## config.mk

```make
export PLATFORM = ihp-sg13g2
export DESIGN_NAME = bf_io_uart_flat
export DESIGN_NICKNAME = d
export VERILOG_FILES = /design/src/rtl/bf_io_uart_pkg.sv /design/src/rtl/bf_io_uart_if.sv /design/src/rtl/bf_io_fifo.sv /design/src/rtl/bf_io_uart.sv /design/src/flat_wrapper.sv
export SDC_FILE = /design/constraint.sdc
export NUM_CORES = 1
export LEC_CHECK = 0
export ABC_AREA = 1
export BUFFER_PORTS_ARGS = -buffer_cell sg13g2_buf_2
export CORE_AREA = 22 22 171 174
export DETAILED_ROUTE_END_ITERATION = 8
export DIE_AREA = 0 0 193 196
export SYNTH_ARGS = -nofsm -noshare
export SYNTH_HDL_FRONTEND = slang
export SYNTH_HIERARCHICAL = 1
export SYNTH_SLANG_ARGS = --single-unit
export TNS_END_PERCENT = 20
```

## constraint.sdc

```tcl
create_clock -name clk -period 4.1 [get_ports clk]
set_input_delay 0.82 -clock clk [delete_from_list [all_inputs] [get_ports clk]]
set_output_delay 0.82 -clock clk [all_outputs]
set_load 0.05 [all_outputs]
```

## src/rtl/bf_io_uart_pkg.sv

```systemverilog
// Shared constants for the brainfuck CPU UART I/O slave:
// direction encoding, 8N1 frame shape and FSM state encodings.
package bf_io_uart_pkg;

    localparam logic DIRECTION_READ  = 1'b0;
    localparam logic DIRECTION_WRITE = 1'b1;

    localparam int FRAME_BITS = 10;
    localparam int DATA_BITS  = 8;

    localparam logic [1:0] S_IDLE    = 2'd0;
    localparam logic [1:0] S_WR_WAIT = 2'd1;
    localparam logic [1:0] S_RD_WAIT = 2'd2;
    localparam logic [1:0] S_ACK     = 2'd3;

    localparam logic [1:0] TX_IDLE  = 2'd0;
    localparam logic [1:0] TX_START = 2'd1;
    localparam logic [1:0] TX_DATA  = 2'd2;
    localparam logic [1:0] TX_STOP  = 2'd3;

    localparam logic [1:0] RX_IDLE  = 2'd0;
    localparam logic [1:0] RX_START = 2'd1;
    localparam logic [1:0] RX_DATA  = 2'd2;
    localparam logic [1:0] RX_STOP  = 2'd3;

    typedef logic [7:0] byte_t;

    function automatic logic last_data_bit(input logic [2:0] idx);
        return idx == 3'(DATA_BITS - 1);
    endfunction

endpackage

```

## src/rtl/bf_io_uart_if.sv

```systemverilog
// CPU-side byte I/O handshake: request/direction/data out,
// acknowledge/read data back.
interface bf_io_uart_if;
    logic       io_req;
    logic       io_dir;
    logic [7:0] io_wdata;
    logic       io_ack;
    logic [7:0] io_rdata;

    modport master (
        output io_req, io_dir, io_wdata,
        input  io_ack, io_rdata
    );

    modport slave (
        input  io_req, io_dir, io_wdata,
        output io_ack, io_rdata
    );
endinterface

```

## src/rtl/bf_io_fifo.sv

```systemverilog
// Synchronous show-ahead byte FIFO; a push into a full FIFO is
// accepted only when a pop happens in the same cycle.
module bf_io_fifo #(
    parameter int DEPTH_LOG2 = 4
) (
    input  logic       clk,
    input  logic       rst,
    input  logic       push,
    input  logic       pop,
    input  logic [7:0] wdata,
    output logic [7:0] rdata,
    output logic       full,
    output logic       empty
);
    logic [DEPTH_LOG2:0]   wr_ptr;
    logic [DEPTH_LOG2:0]   rd_ptr;
    logic [7:0]            mem [2**DEPTH_LOG2];
    logic                  do_push;
    logic                  do_pop;

    assign empty   = wr_ptr == rd_ptr;
    assign full    = (wr_ptr[DEPTH_LOG2] != rd_ptr[DEPTH_LOG2]) &&
                     (wr_ptr[DEPTH_LOG2-1:0] == rd_ptr[DEPTH_LOG2-1:0]);
    assign do_push = push && (!full || pop);
    assign do_pop  = pop && !empty;
    assign rdata   = mem[rd_ptr[DEPTH_LOG2-1:0]];

    always_ff @(posedge clk) begin
        if (do_push) mem[wr_ptr[DEPTH_LOG2-1:0]] <= wdata;
    end

    always_ff @(posedge clk or posedge rst) begin
        if (rst) begin
            wr_ptr <= '0;
            rd_ptr <= '0;
        end else begin
            if (do_push) wr_ptr <= wr_ptr + 1'b1;
            if (do_pop)  rd_ptr <= rd_ptr + 1'b1;
        end
    end
endmodule

```

## src/rtl/bf_io_uart.sv

```systemverilog
// 8N1 UART bridge for the brainfuck CPU io port. BF_IO_RX_FIFO_EN
// selects a 2^RX_DEPTH_LOG2 RX FIFO instead of a one-byte holding register.
module bf_io_uart
    import bf_io_uart_pkg::*;
#(
    parameter int CLK_DIV       = 868,
    parameter int RX_DEPTH_LOG2 = 4
) (
    input  logic          clk,
    input  logic          rst,
    bf_io_uart_if.slave   io,
    output logic          uart_txd,
    input  logic          uart_rxd,
    output logic          rx_overrun,
    output logic          rx_frame_err
);
    localparam int DW = $clog2(CLK_DIV);
    localparam logic [DW-1:0] DIV_LAST = DW'(CLK_DIV - 1);
    localparam logic [DW-1:0] DIV_HALF = DW'(CLK_DIV / 2 - 1);

    logic [1:0]    slv_state;
    logic [1:0]    tx_state;
    logic [DW-1:0] tx_div;
    logic [2:0]    tx_bit;
    byte_t         tx_sh;
    logic          tx_ready;
    logic          tx_load;

    logic          rx_s1;
    logic          rx_s;
    logic [1:0]    rx_state;
    logic [DW-1:0] rx_div;
    logic [2:0]    rx_bit;
    byte_t         rx_sh;
    logic          rx_ferr;
    logic          rx_push;
    logic          rx_pop;
    logic          rx_full;
    logic          rx_empty;
    byte_t         rx_rdata;

    // Loading on the last STOP cycle lets frames run back to back.
    assign tx_ready = (tx_state == TX_IDLE) ||
                      (tx_state == TX_STOP && tx_div == '0);
    assign tx_load  = (slv_state == S_WR_WAIT) && tx_ready;
    assign rx_pop   = (slv_state == S_RD_WAIT) && !rx_empty;
    assign rx_push  = (rx_state == RX_STOP) && (rx_div == '0) &&
                      rx_s && !rx_ferr;

    always_ff @(posedge clk or posedge rst) begin
        if (rst) begin
            slv_state   <= S_IDLE;
            io.io_ack   <= 1'b0;
            io.io_rdata <= '0;
        end else begin
            unique case (1'b1)
                slv_state == S_IDLE: begin
                    if (io.io_req && !io.io_ack)
                        slv_state <= (io.io_dir == DIRECTION_READ) ?
                                     S_RD_WAIT : S_WR_WAIT;
                end
                slv_state == S_WR_WAIT: begin
                    if (tx_ready) begin
                        slv_state <= S_ACK;
                        io.io_ack <= 1'b1;
                    end
                end
                slv_state == S_RD_WAIT: begin
                    if (!rx_empty) begin
                        io.io_rdata <= rx_rdata;
                        slv_state   <= S_ACK;
                        io.io_ack   <= 1'b1;
                    end
                end
                slv_state == S_ACK: begin
                    if (!io.io_req) begin
                        io.io_ack <= 1'b0;
                        slv_state <= S_IDLE;
                    end
                end
            endcase
        end
    end

    always_ff @(posedge clk or posedge rst) begin
        if (rst) begin
            tx_state <= TX_IDLE;
            tx_div   <= '0;
            tx_bit   <= '0;
            tx_sh    <= '0;
            uart_txd <= 1'b1;
        end else if (tx_load) begin
            tx_state <= TX_START;
            tx_div   <= DIV_LAST;
            tx_bit   <= '0;
            tx_sh    <= io.io_wdata;
            uart_txd <= 1'b0;
        end else if (tx_state != TX_IDLE) begin
            if (tx_div != '0) begin
                tx_div <= tx_div - 1'b1;
            end else begin
                tx_div <= DIV_LAST;
                case (tx_state)
                    TX_START: begin
                        tx_state <= TX_DATA;
                        uart_txd <= tx_sh[0];
                    end
                    TX_DATA: begin
                        if (last_data_bit(tx_bit)) begin
                            tx_state <= TX_STOP;
                            uart_txd <= 1'b1;
                        end else begin
                            tx_bit   <= tx_bit + 1'b1;
                            tx_sh    <= tx_sh >> 1;
                            uart_txd <= tx_sh[1];
                        end
                    end
                    default: tx_state <= TX_IDLE;
                endcase
            end
        end
    end

    always_ff @(posedge clk or posedge rst) begin
        if (rst) begin
            rx_s1        <= 1'b1;
            rx_s         <= 1'b1;
            rx_state     <= RX_IDLE;
            rx_div       <= '0;
            rx_bit       <= '0;
            rx_sh        <= '0;
            rx_ferr      <= 1'b0;
            rx_frame_err <= 1'b0;
        end else begin
            rx_s1 <= uart_rxd;
            rx_s  <= rx_s1;
            case (rx_state)
                RX_IDLE: begin
                    if (!rx_s) begin
                        rx_state <= RX_START;
                        rx_div   <= DIV_HALF;
                    end
                end
                RX_START: begin
                    if (rx_div != '0) begin
                        rx_div <= rx_div - 1'b1;
                    end else if (rx_s) begin
                        rx_state <= RX_IDLE;
                    end else begin
                        rx_state <= RX_DATA;
                        rx_div   <= DIV_LAST;
                        rx_bit   <= '0;
                    end
                end
                RX_DATA: begin
                    if (rx_div != '0) begin
                        rx_div <= rx_div - 1'b1;
                    end else begin
                        rx_sh  <= {rx_s, rx_sh[7:1]};
                        rx_div <= DIV_LAST;
                        if (last_data_bit(rx_bit)) rx_state <= RX_STOP;
                        else                       rx_bit   <= rx_bit + 1'b1;
                    end
                end
                default: begin
                    // After a bad stop bit, hold here until the line idles.
                    if (rx_ferr) begin
                        if (rx_s) begin
                            rx_ferr  <= 1'b0;
                            rx_state <= RX_IDLE;
                        end
                    end else if (rx_div != '0) begin
                        rx_div <= rx_div - 1'b1;
                    end else if (rx_s) begin
                        rx_state <= RX_IDLE;
                    end else begin
                        rx_ferr      <= 1'b1;
                        rx_frame_err <= 1'b1;
                    end
                end
            endcase
        end
    end

    always_ff @(posedge clk or posedge rst) begin
        if (rst)                             rx_overrun <= 1'b0;
        else if (rx_push && rx_full && !rx_pop) rx_overrun <= 1'b1;
    end

`ifdef BF_IO_RX_FIFO_EN
    bf_io_fifo #(.DEPTH_LOG2(RX_DEPTH_LOG2)) u_rx_fifo (
        .clk   (clk),
        .rst   (rst),
        .push  (rx_push),
        .pop   (rx_pop),
        .wdata (rx_sh),
        .rdata (rx_rdata),
        .full  (rx_full),
        .empty (rx_empty)
    );
`else
    logic rx_valid;

    assign rx_full  = rx_valid;
    assign rx_empty = !rx_valid;

    always_ff @(posedge clk or posedge rst) begin
        if (rst) begin
            rx_valid <= 1'b0;
            rx_rdata <= '0;
        end else if (rx_push && (!rx_valid || rx_pop)) begin
            rx_valid <= 1'b1;
            rx_rdata <= rx_sh;
        end else if (rx_pop) begin
            rx_valid <= 1'b0;
        end
    end
`endif

endmodule

```

## src/flat_wrapper.sv

```systemverilog
// flat-port wrapper written by rule: the top's interface ports become plain ports
module bf_io_uart_flat import bf_io_uart_pkg::*;
#(
    parameter int CLK_DIV       = 868,
    parameter int RX_DEPTH_LOG2 = 4
)
  (clk, rst, uart_txd, uart_rxd, rx_overrun, rx_frame_err, io_io_req, io_io_dir, io_io_wdata, io_io_ack, io_io_rdata);
  bf_io_uart_if io_i ();
  input  logic clk;
  input  logic rst;
  output logic uart_txd;
  input  logic uart_rxd;
  output logic rx_overrun;
  output logic rx_frame_err;
  input wire logic [$bits(io_i.io_req)-1:0] io_io_req;
  input wire logic [$bits(io_i.io_dir)-1:0] io_io_dir;
  input wire logic [$bits(io_i.io_wdata)-1:0] io_io_wdata;
  output wire logic [$bits(io_i.io_ack)-1:0] io_io_ack;
  output wire logic [$bits(io_i.io_rdata)-1:0] io_io_rdata;
  assign io_i.io_req = io_io_req;
  assign io_i.io_dir = io_io_dir;
  assign io_i.io_wdata = io_io_wdata;
  assign io_io_ack = io_i.io_ack;
  assign io_io_rdata = io_i.io_rdata;
  bf_io_uart #(.CLK_DIV(CLK_DIV), .RX_DEPTH_LOG2(RX_DEPTH_LOG2)) u_core (.clk(clk), .rst(rst), .io(io_i), .uart_txd(uart_txd), .uart_rxd(uart_rxd), .rx_overrun(rx_overrun), .rx_frame_err(rx_frame_err));
endmodule
```

==> flow_metrics.env <==
export IMPL_outcome="complete, but fails checks"
export IMPL_failed_checks="fanout limit"
export IMPL_drv_fanout=1
export IMPL_critPathLaunchType="register"
export IMPL_drc=0
export IMPL_synth_avg_cell_area_um2=15.57
export IMPL_via_per_inst=5.746
export IMPL_mostFrequentLayoutCell="nand2_1"
export IMPL_cts_max_level=4
export IMPL_n_antenna_cell=0
export IMPL_postLayoutCoreUtil=0.3385
export IMPL_tap_cells=0
export IMPL_die_h_um=196
export IMPL_cts_setup_buffers=0
export IMPL_drt_wl_total_um=10090
export IMPL_tritoncts="done"
export IMPL_yosysSeqAreaShare=0.5408
export IMPL_maxSlewViolCount=0
export IMPL_synth_warning_count=4
export IMPL_synthCells=419
export IMPL_cts_sinks=72
export IMPL_io_pins=25
export IMPL_row_count=40
export IMPL_drt_iter0_drc=153
export IMPL_vias=2787
export IMPL_holdPathStages=0
export IMPL_ir_drop_mv=12.85
export IMPL_regArea_um2=3527
export IMPL_finClkSkew_ns=0.01029
export IMPL_hp_class="reg2reg"
export IMPL_syn_nets=432
export IMPL_syn_to_final_growth_pct=16.77
export IMPL_setup_tns_final_ns=0
export IMPL_antenna_found_initial=0
export IMPL_netlist_area_um2=6523
export IMPL_postRouteAntennaNets=0
export IMPL_clk_latency_ns=0.29
export IMPL_grt_usage=0.03796
export IMPL_fin_crit_sh=0.4613
export IMPL_cts_root_buffer="buf_8"
export IMPL_grt_overflow=0
export IMPL_wl_per_cell_um=20.80
export IMPL_first_pass_iters=4
export IMPL_cts_buffers=17
export IMPL_start_util=0.2899
export IMPL_place_congestion=0.4631
export IMPL_path_class="reg2reg"
export IMPL_hold_viol_final=0
export IMPL_grt_max_degree=17
export IMPL_fin_cells=485
export IMPL_die_w_um=193
export IMPL_synth_distinct_cells=28
export IMPL_cp_end_kind="register"
export IMPL_crit_required_ns=4.27
export IMPL_multiInputGateArea_um2=2638
export IMPL_dp_hpwl_um=7705
export IMPL_setup_violations=0
export IMPL_filler_cell_count=1441
export IMPL_rsz0062_at_grt="false"
export IMPL_cts_hold_buf=0
export IMPL_layout_common_cells="122 x nand2_1, 72 x dfrbpq_1, 57 x inv_1, 29 x o21ai_1"
export IMPL_drive_above_1_share=0.1526
export IMPL_arrival_ns=2.06
export IMPL_fmax_mhz=528.8
export IMPL_tightest_slew_ns=0.3359
export IMPL_cts_resized=0
export IMPL_place_ws_ns=2.206
export IMPL_io_buffers=24
export IMPL_clk_pin_slew_ns=0.03
export IMPL_rr_worst_depth=11
export IMPL_grt_pass1_wl_um=16550
export IMPL_core_um2=22500
export IMPL_p_per_area_nw_per_um2=342.2
export IMPL_grt_pass1_vias=2852
export IMPL_yosys_register_bits=72
export IMPL_slew_headroom=0.8660
export IMPL_path_max_fanout=7
export IMPL_timing_final_crit_period_ns=1.891
export IMPL_power_leakage_uw=0.9771
export IMPL_maxCapViolations=0
export IMPL_die_area_um2=37830
export IMPL_setup_slack_ns=2.209
export IMPL_dp_cells=460
export IMPL_nets=492
export IMPL_clock_path_buffers=2
[metal layers]
metal | up-vias | wire length (um) | GRT usage
Metal1 | 1534 | - | -
Metal4 | 0 | 192 | 0
Metal2 | 1211 | 5796 | 0.09785
Metal3 | 42 | 4097 | 0.05814
Metal5 | - | 0 | 0
[critical path, cell delays in order, from the launching register on]
cell and delay, ns:
dfrbpq_1 0.19, nor2_2 0.09, nand3_1 0.20, nor3_2 0.15
nand4_1 0.33, nand2_2 0.10, nand3_1 0.22, nand2_2 0.07
nand2_2 0.11, buf_1 0.20, nand2_1 0.06, nand2_1 0.05
[cell usage after synthesis]
master | n | area share
xnor2_1 | 6 | 0.013
nand2_2 | 22 | 0.037
nor2_1 | 20 | 0.022
nand2b_1 | 5 | 0.0070
dfrbpq_1 | 72 | 0.54
buf_1 | 2 | 0.0022
a21oi_2 | 2 | 0.0045
nand4_1 | 16 | 0.027
and2_1 | 3 | 0.0042
xor2_1 | 3 | 0.0067
buf_4 | 3 | 0.0067
a21oi_1 | 18 | 0.025
inv_1 | 49 | 0.041
nand3_1 | 14 | 0.019
nor2_2 | 6 | 0.010
nand2_1 | 122 | 0.14
nand2b_2 | 1 | 0.0022
a21o_1 | 2 | 0.0039
o21ai_1 | 29 | 0.040
buf_8 | 1 | 0.0036
mux2_1 | 8 | 0.022
nand3b_1 | 2 | 0.0039
buf_2 | 1 | 0.0014
a22oi_1 | 4 | 0.0067
nor4_1 | 1 | 0.0017
nor2b_1 | 4 | 0.0056
nor3_1 | 1 | 0.0014
nor3_2 | 2 | 0.0050
[path summary, 6_finish.rpt]
path | start | end | slack (ns)
worst max-delay path | u_core/tx_div[0] | u_core/tx_sh[6] | 2.21
worst min-delay path | u_core/rx_s1 | u_core/rx_s | 0.20
worst max register to register | u_core/tx_div[0] | u_core/tx_sh[6] | 2.21
worst min register to register | u_core/rx_s1 | u_core/rx_s | 0.20
max in group asynchronous | rst | u_core/rx_sh[1] | 2.57
min in group asynchronous | rst | u_core/rx_frame_err | 0.85
[sequential cells by signal, indices dropped and copies added, names as in the netlist, 3 cells and up]
name / cells
u_core/io.io_rdata: 8
u_core/tx_bit: 3
u_core/rx_bit: 3
u_core/rx_rdata: 8
u_core/rx_div: 10
u_core/rx_sh: 8
u_core/tx_div: 10
u_core/tx_sh: 8
[per-stage QoR]
step                cell area [um^2]  total power (uW)  hold WS [ns]
CTS                             7617              2622        0.1965
floorplan                       6523              1667        0.1836
detailed placement              6824              1783        0.1888
finish                          7617              2607        0.1976
global route                    7617              2731        0.1988
global placement                6824              1769        0.1855
[logic make-up after synthesis]
kind of cell	synth area share
and+or+nand+nor	0.2818
AOI/OAI and AO/OA	0.08037
xor gates and xnor gates	0.02003
buffers and inverters	0.05480
DFF	0.5408
muxes	0.02225
[final cells by class]
cell class,count,share of cell area
timing repair buffer,48,0.05145
clock inverter,8,0.005717
inverter,49,0.03502
sequential,72,0.4631
multi-input combinational,291,0.3464
clock buffer,17,0.09838
[power by group]
group | internal (uW) | switching (uW) | total [uW]
registers | 1160 | 76.7 | 1240
logic | 205 | 335 | 540
clock network | 588 | 238 | 827
(Power assumes the default switching activity.)
